$ cat config.mk
export PLATFORM = ihp-sg13g2
export DESIGN_NAME = bus_dma
export DESIGN_NICKNAME = d
export VERILOG_FILES = /design/src/rtl/bus_dma.sv
export SDC_FILE = /design/constraint.sdc
export NUM_CORES = 1
export LEC_CHECK = 0
export BUFFER_PORTS_ARGS = -buffer_cell sg13g2_buf_2
export CAP_MARGIN = 15
export CORE_ASPECT_RATIO = 0.6
export CORE_UTILIZATION = 30
export CTS_CLUSTER_SIZE = 8
export DETAILED_ROUTE_END_ITERATION = 10
export PLACE_DENSITY = 0.57
export SLEW_MARGIN = 5
export SYNTH_ARGS = -nofsm -noshare
export SYNTH_HDL_FRONTEND = slang
export SYNTH_SLANG_ARGS = --single-unit
export TNS_END_PERCENT = 10
$ cat constraint.sdc
create_clock -name clk -period 6.4 [get_ports clk]
set_input_delay 0.96 -clock clk [delete_from_list [all_inputs] [get_ports clk]]
set_output_delay 0.96 -clock clk [all_outputs]
set_load 0.01 [all_outputs]
$ cat src/rtl/bus_dma.sv
// Memory-to-memory word copier: a CPU-programmed register block on the responder
// side drives an initiator port that reads SRC, then writes DST, one word per 3 cycles.
module bus_dma #(
    parameter int BITS = 32,
    parameter logic [BITS-1:0] BASE = 32'hF0000200
) (
    input  logic            clk,
    input  logic            reset,
    input  logic            we,
    input  logic            re,
    input  logic [BITS-1:0] memAddr,
    input  logic [BITS-1:0] dataBusIn,
    output logic [BITS-1:0] dataBusOut,
    output logic            busReq,
    input  logic            busGnt,
    output logic [BITS-1:0] mAddr,
    output logic            mRe,
    output logic            mWe,
    output logic [BITS-1:0] mDataOut,
    input  logic [BITS-1:0] mDataIn
);
    localparam logic [BITS-1:0] ADDR_SRC  = BASE;
    localparam logic [BITS-1:0] ADDR_DST  = BASE + BITS'(4);
    localparam logic [BITS-1:0] ADDR_LEN  = BASE + BITS'(8);
    localparam logic [BITS-1:0] ADDR_CTRL = BASE + BITS'(12);

    typedef enum logic [2:0] {IDLE, REQ, RD, CAP, WR} stateType;

    stateType        stateReg, stateNext;
    logic [BITS-1:0] srcReg, srcNext;
    logic [BITS-1:0] dstReg, dstNext;
    logic [15:0]     lenReg, lenNext;
    logic [BITS-1:0] bufReg, bufNext;
    logic            doneReg, doneNext;

    logic busy;
    logic hitSrc, hitDst, hitLen, hitCtrl;
    logic ctrlWrite, startReq, clearReq;

    assign busy      = (stateReg != IDLE);
    assign hitSrc    = (memAddr == ADDR_SRC);
    assign hitDst    = (memAddr == ADDR_DST);
    assign hitLen    = (memAddr == ADDR_LEN);
    assign hitCtrl   = (memAddr == ADDR_CTRL);
    assign ctrlWrite = we && hitCtrl;
    assign startReq  = ctrlWrite && dataBusIn[0];
    assign clearReq  = ctrlWrite && dataBusIn[1];

    always_ff @(posedge clk or posedge reset) begin
        if (reset) begin
            stateReg <= IDLE;
            srcReg   <= '0;
            dstReg   <= '0;
            lenReg   <= '0;
            bufReg   <= '0;
            doneReg  <= 1'b0;
        end else begin
            stateReg <= stateNext;
            srcReg   <= srcNext;
            dstReg   <= dstNext;
            lenReg   <= lenNext;
            bufReg   <= bufNext;
            doneReg  <= doneNext;
        end
    end

    always_comb begin
        stateNext = stateReg;
        srcNext   = srcReg;
        dstNext   = dstReg;
        lenNext   = lenReg;
        bufNext   = bufReg;
        doneNext  = doneReg;
        busReq    = 1'b0;
        mRe       = 1'b0;
        mWe       = 1'b0;
        mAddr     = '0;
        mDataOut  = '0;

        // Clear is applied first so that a completion below overrides it.
        if (clearReq) begin
            doneNext = 1'b0;
        end

        case (stateReg)
            IDLE: begin
                // Register loads are only decoded here, which makes them inert while busy.
                if (we && hitSrc) srcNext = {dataBusIn[BITS-1:2], 2'b00};
                if (we && hitDst) dstNext = {dataBusIn[BITS-1:2], 2'b00};
                if (we && hitLen) lenNext = dataBusIn[15:0];
                if (startReq) begin
                    if (lenReg == 16'd0) begin
                        doneNext = 1'b1;
                    end else begin
                        doneNext  = 1'b0;
                        stateNext = REQ;
                    end
                end
            end
            REQ: begin
                busReq = 1'b1;
                if (busGnt) stateNext = RD;
            end
            RD: begin
                busReq    = 1'b1;
                mRe       = 1'b1;
                mAddr     = srcReg;
                stateNext = CAP;
            end
            CAP: begin
                busReq    = 1'b1;
                bufNext   = mDataIn;
                stateNext = WR;
            end
            WR: begin
                busReq   = 1'b1;
                mWe      = 1'b1;
                mAddr    = dstReg;
                mDataOut = bufReg;
                srcNext  = srcReg + BITS'(4);
                dstNext  = dstReg + BITS'(4);
                lenNext  = lenReg - 16'd1;
                // Grant is only looked at here, at the word boundary.
                if (lenReg == 16'd1) begin
                    doneNext  = 1'b1;
                    stateNext = IDLE;
                end else if (busGnt) begin
                    stateNext = RD;
                end else begin
                    stateNext = REQ;
                end
            end
            default: stateNext = IDLE;
        endcase
    end

    always_comb begin
        dataBusOut = '0;
        if (re && !we) begin
            if (hitSrc)  dataBusOut = srcReg;
            if (hitDst)  dataBusOut = dstReg;
            if (hitLen)  dataBusOut = {{(BITS-16){1'b0}}, lenReg};
            if (hitCtrl) dataBusOut = {{(BITS-2){1'b0}}, doneReg, busy};
        end
    end
endmodule

==> results.md, run 1 <==
* Mapped Area at 0.0135 sq mm
* Share of cells above drive strength 1 at 20.2%
* Setup TNS at 0 ps
* Max-fanout violation count at 1
* Initial Util at 30.4%
* Gr ovfl total at 0
* Worst Path Arrival at 2550 ps
* Number of global-route vias before repair at 7,805
* Clock Latency Late Sink at 310 ps
* First-pass GRT wire length at 57,000 um
* RR Startpoint: stateReg[1]
* Post-CTS sizing at 0
* Yosys Warn Count at 1
* CP endpoint kind: primary output
* Count of nets after finishing at 1,227
* Crit. Startpoint: memAddr[21]
* Pin count of the biggest net entering global routing at 17
* Routed len/inst at 34.3 um
* Library cells used by synthesis at 34
* Part of the cycle the worst path needs at 54.9%
* # port buffers at 197
* Register Area at 0.00549 sq mm
* Power Dens Cells at 153 mW/mm^2
* Total routed wirelength at 38,500 um
* Tapcells at 0
* Detailed-route vias per instance at 6.35
* Initial DRC Count at 343
* Worst hold start: lenReg[6]
* Die Y-Extent at 200 um
* Die area at 0.0617 sq mm
* Final setup violating endpoints at 0
* Cell Area, Placed at 0.0149 sq mm
* Final ANT Viol Nets at 0
* Syn Inst Count at 933
* Max-slew violations at 0
* Worst-Margin Slew at 631 ps
* Cell taking the most area after synthesis: dfrbpq_1
* Largest fanout on the critical path at 8
* Cell row count at 43
* H-Tree Depth at 4
* Fin crit period at 3510 ps
* Inserted Clock Buffers at 17
* Worst relative slew slack at 74.9%
* Area of the multi-input gates at 0.00660 sq mm
* Initial antenna violation count at 0
* GP Congestion at 0.582
* Dpl hpwl at 31,900 um
* Unrepaired setup endpoints after global routing: no
* DIE WIDTH at 309 um
* Seq cells post-synth at 112
* Max_cap viols at 0
* Yosys top cell area share at 40.5%
* # hold bufs at CTS at 0
* Crit start category: input port
* GRT Util Overall at 8.16%
* DR vias at 7,143
* Reg-to-reg slack, setup at 4330 ps
* Failing checks: max-fanout violations
* Max VDD drop at 0.00352 V
* Clock sinks at 112
* Hold Vio Cnt, Final at 0
* Total core area at 0.0445 sq mm
* Worst hold path class: flop to flop
* Cells taking the most area after synthesis: dfrbpq_1 (41%), mux2_1 (6.3%), a22oi_1 (5.9%)
* Area growth from synthesis to layout at 15.4%
* Seq/Total Area, Yosys at 40.5%
* CTS tree: built
* Number of remaining DRC errors at 0
* Crit path kind: input port to primary output
* Syn_area_per_cell at 14.5 sq um
* Fmax achieved at 285 MHz
* Clock transition at path regs at 30 ps
* Design area at 0.0156 sq mm
* 1st-pass router iterations at 4
* Io pins at 200
* Post-CTS setup buffers at 0
* Status: finished with violations
* Clock buffer depth at 2
* Filler Cell Count at 2,946
* Skew final at 15.8 ps
* Root Buffer: buf_8
* Leak Pwr at 1.87 uW
* Req. time, crit path at 5440 ps
* N_diodes at 0
-- report_power, final --
| part | switching, uW | internal, uW |
|---|---|---|
| Sequential | 128 | 1200 |
| Clock | 209 | 375 |
| Combinational | 251 | 223 |
| Total | 588 | 1800 |
-- cells in the final DEF, fill, tap and decap left out, drive strengths merged --
cell	netlist	final
nor3	38	38
and4	18	18
nand3b	3	3
nand4	19	19
xor2	2	2
or4	3	3
xnor2	7	7
a221oi	16	16
or2	8	8
nand2	58	58
inv	76	76
buf	102	292
mux2	47	47
a21oi	53	53
nor2b	9	9
nor4	18	18
a22oi	73	73
nand2b	7	7
dfrbpq	112	112
and2	57	57
tielo	1	2
nor2	91	91
nand3	46	46
and3	8	8
a21o	6	6
o21ai	50	50
or3	5	5
-- worst max-delay path, cell delays in order --
cell and delay (ps):
buf_2 60, nor4_1 220, nand2_1 120, or4_1 320, nor2b_1 130, buf_1 230
buf_1 210, a22oi_1 110, nor2_1 90, buf_2 100
-- cell type report --
type                    count  area share (%)
clock buffers              17            4.80
repair buffers            275            15.1
flip-flops and latches    112            35.1
tie cells                   2          0.0929
inverters                  76            2.65
multi-input cells         642            42.3
-- registers in the layout (all words and copies together), names as in the netlist --
register  cells
dstReg       30
srcReg       30
bufReg       32
stateReg      3
doneReg       1
lenReg       16
-- cell families (layout without fill, tap and decap cells) --
| group | Yosys count | in the layout | share of synthesized area (%) |
|---|---|---|---|
| other cells | 1 | 2 | 0.0536 |
| compound gates | 198 | 198 | 15.0 |
| xor+xnor | 9 | 9 | 0.965 |
| flops | 112 | 112 | 40.5 |
| simple gates | 388 | 388 | 26.4 |
| buf+inv | 178 | 368 | 10.7 |
| mux | 47 | 47 | 6.30 |
-- cell usage after synthesis, drive strengths merged --
cell    instances
a21o            6
a21oi          53
a221oi         16
a22oi          73
and2           57
and3            8
and4           18
buf           102
dfrbpq        112
inv            76
mux2           47
nand2          58
nand2b          7
nand3          46
nand3b          3
nand4          19
nor2           91
nor2b           9
nor3           38
nor4           18
o21ai          50
or2             8
or3             5
or4             3
tielo           1
xnor2           7
xor2            2
-- final timing paths --
path | to | depth (start not counted)
setup / recovery | dataBusOut[22] | 10
hold / removal | lenReg[6] | 2
setup reg to reg | srcReg[15] | 9
hold reg to reg | lenReg[6] | 2
max in group asynchronous | lenReg[12] | 6
min in group asynchronous | bufReg[27] | 2
-- metal layers --
layer	vias to the layer above	GRT usage, %	routed length, um	part of all wire (%)
Metal3	115	16.1	20400	53
Metal1	3702	-	-	-
Metal5	-	0	25	0.065
Metal4	5	0.0209	699	1.8
Metal2	3321	16.4	17400	45
-- per-stage QoR --
| stage | power, uW | util, % | worst slack [ps] | hold WS [ps] | std cells |
|---|---|---|---|---|---|
| after floorplan | 1650 | - | 3310 | 276 | 934 |
| after detailed placement | 1810 | 33.4 | 2910 | 303 | 1107 |
| final | 2390 | 35.1 | 2890 | 312 | 1124 |
| after CTS | 2400 | 35.1 | 2910 | 312 | 1124 |
| after global routing | 2490 | 35.1 | 2760 | 323 | 1124 |
| after global placement | 1800 | 33.4 | 2970 | 292 | 1107 |
(Power assumes the default switching activity.)
==> run 2, diff against run 1 <==
clock period = 3.5 ns   (was 6.4 ns; I/O delays follow)
==> results.md, run 2 (synthesis gave the netlist of run 1 again) <==
* Status: finished with violations
* Failing checks: max-fanout violations
* Inserted Clock Buffers at 17
* Max-fanout violation count at 1
* Routed len/inst at 34.7 um
* Sw Share at 24.6%
* Cell chain of the critical path: buf_2 -> nor4_1 -> nand3_1 -> or4_1 -> nor2b_1 -> buf_1 -> buf_1 -> a22oi_1 -> nor2_1 -> buf_2
* Sequential power share at 55.6%
* Initial Util at 30.4%
* Dpl hpwl at 32,200 um
* Area growth from synthesis to layout at 15.4%
* Req. time, crit path at 2970 ps
* # port buffers at 197
* GRT Util Overall at 8.26%
* Clk pwr share at 24.6%
* Cell Area, Placed at 0.0149 sq mm
* Final ANT Viol Nets at 0
* 1st-pass router iterations at 4
* Reg-to-reg slack, setup at 1440 ps
* Power Total at 4360 uW
* Max-slew violations at 0
* DIE WIDTH at 309 um
* Max_cap viols at 0
* Fin crit period at 2730 ps
* Worst setup margin at 767 ps
* Crit path kind: input port to primary output
* Largest Register: bufReg
* Initial DRC Count at 358
* Leak Pwr at 1.87 uW
* Commonest non-fill, non-tap cell in the layout: buf_2
* Slowest cell on crit path: or4_1
* Io pins at 200
* Metal3 WL post-DR at 20,500 um
* H-Tree Depth at 4
* First-pass GRT wire length at 57,700 um
* Pin count of the biggest net entering global routing at 17
* Part of the cycle the worst path needs at 78.1%
* Die area at 0.0617 sq mm
* Internal power at 3290 uW
* Post-CTS sizing at 0
* Number of global-route vias before repair at 7,768
* Worst relative slew slack at 79.5%
* Count of nets after finishing at 1,228
* Worst Hold Depth at 1
* Cell row count at 43
* Worst-Margin Slew at 515 ps
* Clock Latency Late Sink at 310 ps
* Final setup violating endpoints at 0
* Unrepaired setup endpoints after global routing: no
* CP endpoint kind: primary output
* Largest fanout on the critical path at 8
* CTS tree: built
* NetSw at 1070 uW
* Post-CTS setup buffers at 0
* Wire length on Metal2 at 18,000 um
* Share of cells above drive strength 1 at 20.2%
* CP max stage delay at 320 ps
* Commonest cells after routing, fill and taps aside: buf_2 (197), dfrbpq_1 (112), nor2_1 (88)
* Fin cells at 1,125
* WL Metal4 at 550 um
* Worst hold path class: flop to flop
* GP Congestion at 0.577
* Pre-CTS setup slack at 827 ps
* Hold Path End: bufReg[9]
* R2R depth at 10
* Detailed-route vias per instance at 6.34
* Die Y-Extent at 200 um
* Worst Path Arrival at 2210 ps
* N_diodes at 0
* Hold Vio Cnt, Final at 0
* Max VDD drop at 0.00326 V
* Largest regs: bufReg x32, dstReg x30, srcReg x30
* Combinational share of power at 19.7%
* Power Dens Cells at 279 mW/mm^2
* Skew final at 7.92 ps
* Clock transition at path regs at 30 ps
* RR Startpoint: stateReg[1]
* Design area at 0.0156 sq mm
* Clock sinks at 112
* Crit start category: input port
* Worst hold start: bufReg[9]
* Tapcells at 0
* Number of remaining DRC errors at 0
* Reg-to-Reg End: srcReg[15]
* Total routed wirelength at 39,100 um
* # hold bufs at CTS at 0
* Gr ovfl total at 0
* DR vias at 7,137
* Max reg flops at 32
* Total core area at 0.0445 sq mm
* Fmax achieved at 366 MHz
* Clock buffer depth at 2
* Placed insts at 1,108
* Initial antenna violation count at 0
* Setup TNS at 0 ps
* Root Buffer: buf_8
==> run 2: cell types whose count changed in the layout (fill, tap and decap cells not counted), sizes merged <==
| cell | delta |
|---|---|
| buf | +1 |
==> run 2: per-layer routing <==
metal   track usage (%)  part of all wire [%]
Metal4                0                   1.4
Metal3             16.1                    52
Metal5                0                 0.059
Metal2             16.9                    46
==> run 2: worst max path at each step <==
stage,from,to
global route,memAddr[15],dataBusOut[21]
finish,memAddr[15],dataBusOut[19]
floorplan,reset,bufReg[0]
detailed placement,memAddr[15],dataBusOut[19]
CTS,memAddr[15],dataBusOut[19]
global placement,memAddr[15],dataBusOut[17]
==> run 2: cell type report <==
class                   count  area (sq um)
repair buffers            276          2360
clock buffers              17           749
multi-input cells         642          6600
inverters                  76           414
flip-flops and latches    112          5490
fillers                  2932         28800
tie cells                   2          14.5
==> run 2: power groups by stage <==
stage	sequential [uW]	clock (uW)	combinational, uW
global placement	2440	0	855
finish	2430	1070	860
floorplan	2300	0	717
CTS	2430	1090	867
global route	2460	1140	958
detailed placement	2440	0	863
==> run 2: worst max-delay path: cells and delay by family <==
| family | cells | cell delay [ps] |
|---|---|---|
| and+or+nand+nor | 5 | 940 |
| buffers and inverters | 4 | 630 |
| AOI/OAI and AO/OA | 1 | 110 |
==> run 2: stage by stage <==
step | util, % | hold slack [ps]
2_1_floorplan | - | 276
3_3_place_gp | 33.5 | 308
3_5_place_dp | 33.5 | 309
4_1_cts | 35.1 | 318
5_1_grt | 35.1 | 324
6_report | 35.1 | 314
==> run 3, diff against run 2 <==
ABC_AREA = 1   (was not set)
PLACE_DENSITY = 0.58   (was 0.57)
clock period = 2.7 ns   (was 3.5 ns; I/O delays follow)
==> results.md, run 3 <==
* Initial Util at 31.0%
* Max VDD drop at 0.00519 V
* Hold Path End: bufReg[13]
* Status: finished with violations
* Inserted Clock Buffers at 17
* Die area at 0.0586 sq mm
* Dpl hpwl at 29,600 um
* DIE WIDTH at 301 um
* 1st-pass router iterations at 4
* Worst Path Arrival at 2640 ps
* Crit path kind: flop to flop
* Crit start category: flop
* GP Congestion at 0.589
* Fin crit period at 2480 ps
* N_diodes at 0
* Clock sinks at 112
* Clock transition at path regs at 30 ps
* Setup TNS at 0 ps
* Mapped Area at 0.0127 sq mm
* Ys flop type: dfrbpq_1
* Largest regs: bufReg x32, dstReg x30, srcReg x30
* Slowest cell on crit path: dfrbpq_1
* CP most frequent cell: nor2_2
* First-pass GRT wire length at 53,700 um
* Max-slew violations at 0
* Critical path's top delay family: simple AND/OR/NAND/NOR gates
* Commonest cells after routing, fill and taps aside: buf_2 (207), nand2_1 (153), dfrbpq_1 (110)
* Max reg flops at 32
* Hold Vio Cnt, Final at 0
* Clock buffer depth at 2
* Seq/Total Area, Yosys at 43.1%
* Total routed wirelength at 35,700 um
* CP Buf/Inv Count at 1
* Detailed-route vias per instance at 5.90
* Worst hold path class: input port to flop
* Die Y-Extent at 195 um
* Skew final at 11.1 ps
* CP endpoint kind: flop
* H-Tree Depth at 4
* Root Buffer: buf_8
* Unrepaired setup endpoints after global routing: yes
* Count of nets after finishing at 1,327
* Cell Area, Placed at 0.0149 sq mm
* Yosys top cell area share at 43.1%
* Final ANT Viol Nets at 0
* Syn_area_per_cell at 13.4 sq um
* Share of cells above drive strength 1 at 20.2%
* Seq cells post-synth at 112
* Worst Hold Depth at 3
* Fmax achieved at 404 MHz
* GRT Util Overall at 7.90%
* Worst hold start: mDataIn[13]
* Reg-to-Reg End: dstReg[30]
* Cell taking the most area after synthesis: dfrbpq_1
* Max-fanout violation count at 1
* Cells taking the most area after synthesis: dfrbpq_1 (43%), nand2_1 (8.9%), o21ai_1 (6.1%)
* Clock Latency Late Sink at 310 ps
* RR Startpoint: dstReg[3]
* Gr ovfl total at 0
* Tapcells at 0
* DR vias at 7,216
* Reg-to-reg slack, setup at 220 ps
* Worst hold margin at 283 ps
* Worst relative slew slack at 82.7%
* Area growth from synthesis to layout at 23.5%
* Pin count of the biggest net entering global routing at 17
* Most common cell in the synthesized netlist: nand2_1
* Req. time, crit path at 2870 ps
* CTS tree: built
* Syn Inst Count at 954
* Cell chain of the critical path: nand2_1 -> nor2_2 -> nand2_2 -> nor2_2 -> nand2_2 -> nor2_2 -> nand2_1 -> nor2_2 -> nand2_2 -> nor2_1 -> nand2_1 -> nor2_2 -> nand2_2 -> nor2_2 -> nand2_2 -> nor2_1 -> inv_2 -> nor2b_2 -> nand2_2 -> nor2_2 -> nand2_1 -> nor3_1 -> nor3_1 -> a22oi_1
* Yosys Warn Count at 1
* Library cells used by synthesis at 31
* Routed len/inst at 29.2 um
* Failing checks: max-fanout violations
* Io pins at 200
* Largest fanout on the critical path at 5
* Power Total at 6290 uW
* # port buffers at 197
* Final setup violating endpoints at 0
* R2R depth at 24
* Worst-Margin Slew at 433 ps
* Top cells by count, synth: nand2_1 (157), dfrbpq_1 (112), inv_1 (108)
* Leak Pwr at 1.65 uW
* Commonest non-fill, non-tap cell in the layout: buf_2
* Part of the cycle the worst path needs at 91.7%
* Final core utilization at 38.2%
* Design area at 0.0157 sq mm
* Cell row count at 41
* CP max stage delay at 210 ps
* Max_cap viols at 0
* Initial DRC Count at 311
* Largest Register: bufReg
* Number of global-route vias before repair at 7,820
* Initial antenna violation count at 0
* Number of remaining DRC errors at 0
* Total core area at 0.0411 sq mm
* Power Dens Cells at 400 mW/mm^2
run 3: cell count changes after synthesis, moves of 17 or more:
cell	previous run	this run
nand2_1	56	157
and2_1	57	4
nor2b_1	9	53
o21ai_1	50	86
inv_1	76	108
buf_2	32	1
mux2_1	47	27
and4_1	18	1
run 3: per-stage QoR:
step	worst slack [ps]	instances
CTS	37.6	1223
global route	-38.0	1224
detailed placement	-13.7	1206
floorplan	165	955
finish	224	1224
global placement	93.7	1206
run 3: cells by family (layout without fill, tap and decap cells):
family | count (synthesis) | after routing | synth area share (%)
AO/OA/AOI/OAI | 215 | 215 | 16.3
XOR/XNOR | 13 | 13 | 1.48
AND/OR/NAND/NOR | 421 | 421 | 27.3
other | 1 | 2 | 0.0570
buffers and inverters | 165 | 434 | 7.94
flip-flops | 112 | 112 | 43.1
multiplexers | 27 | 27 | 3.85
run 3: power breakdown:
part	internal [uW]	switching, uW
registers	3160	370
logic	646	737
clock network	888	483
total	4700	1590
run 3: how the worst max path moves through the flow:
stage                         start          to  slack (ps)  cells past startpoint
after floorplan               reset   bufReg[0]         170                      1
after CTS                 dstReg[3]  dstReg[30]          40                     24
after global placement    dstReg[3]  dstReg[24]          90                     23
after detailed placement  dstReg[3]  dstReg[24]         -10                     23
after global routing      srcReg[2]  srcReg[31]         -40                     18
final                     dstReg[3]  dstReg[30]         220                     24
run 3: layout make-up:
type                    instances  area (sq um)
clock buffers                  17           749
fillers                      2734         25400
inverters                     109           595
multi-input cells             676          6270
flip-flops and latches        112          5490
tie cells                       2          14.5
repair buffers                308          2610
run 3: worst reg2reg max path, stage by stage (launching register included):
cell and delay [ps]:
dfrbpq_1 210, nand2_1 110, nor2_2 110, nand2_2 80, nor2_2 110, nand2_2 80
nor2_2 90, nand2_1 90, nor2_2 110, nand2_2 80, nor2_1 110, nand2_1 100
nor2_2 90, nand2_2 80, nor2_2 80, nand2_2 70, nor2_1 100, inv_2 60
nor2b_2 100, nand2_2 70, nor2_2 100, nand2_1 90, nor3_1 90, nor3_1 60
a22oi_1 70
run 3: timing repair:
action,4_1_cts,5_1_grt
setup buffers,0,1
hold buffers,0,0
resized for setup,2,9
pin swaps,0,1
endpoints found under the setup margin,2,16
run 3: layer usage:
layer / part of all wire (%) / routed length (um) / GRT usage (%) / vias to the layer above
Metal1: - / - / - / 3801
Metal2: 47 / 16700 / 16.3 / 3330
Metal3: 52 / 18600 / 15.3 / 82
Metal4: 1.1 / 392 / 0 / 3
Metal5: 0.12 / 43 / 0 / -
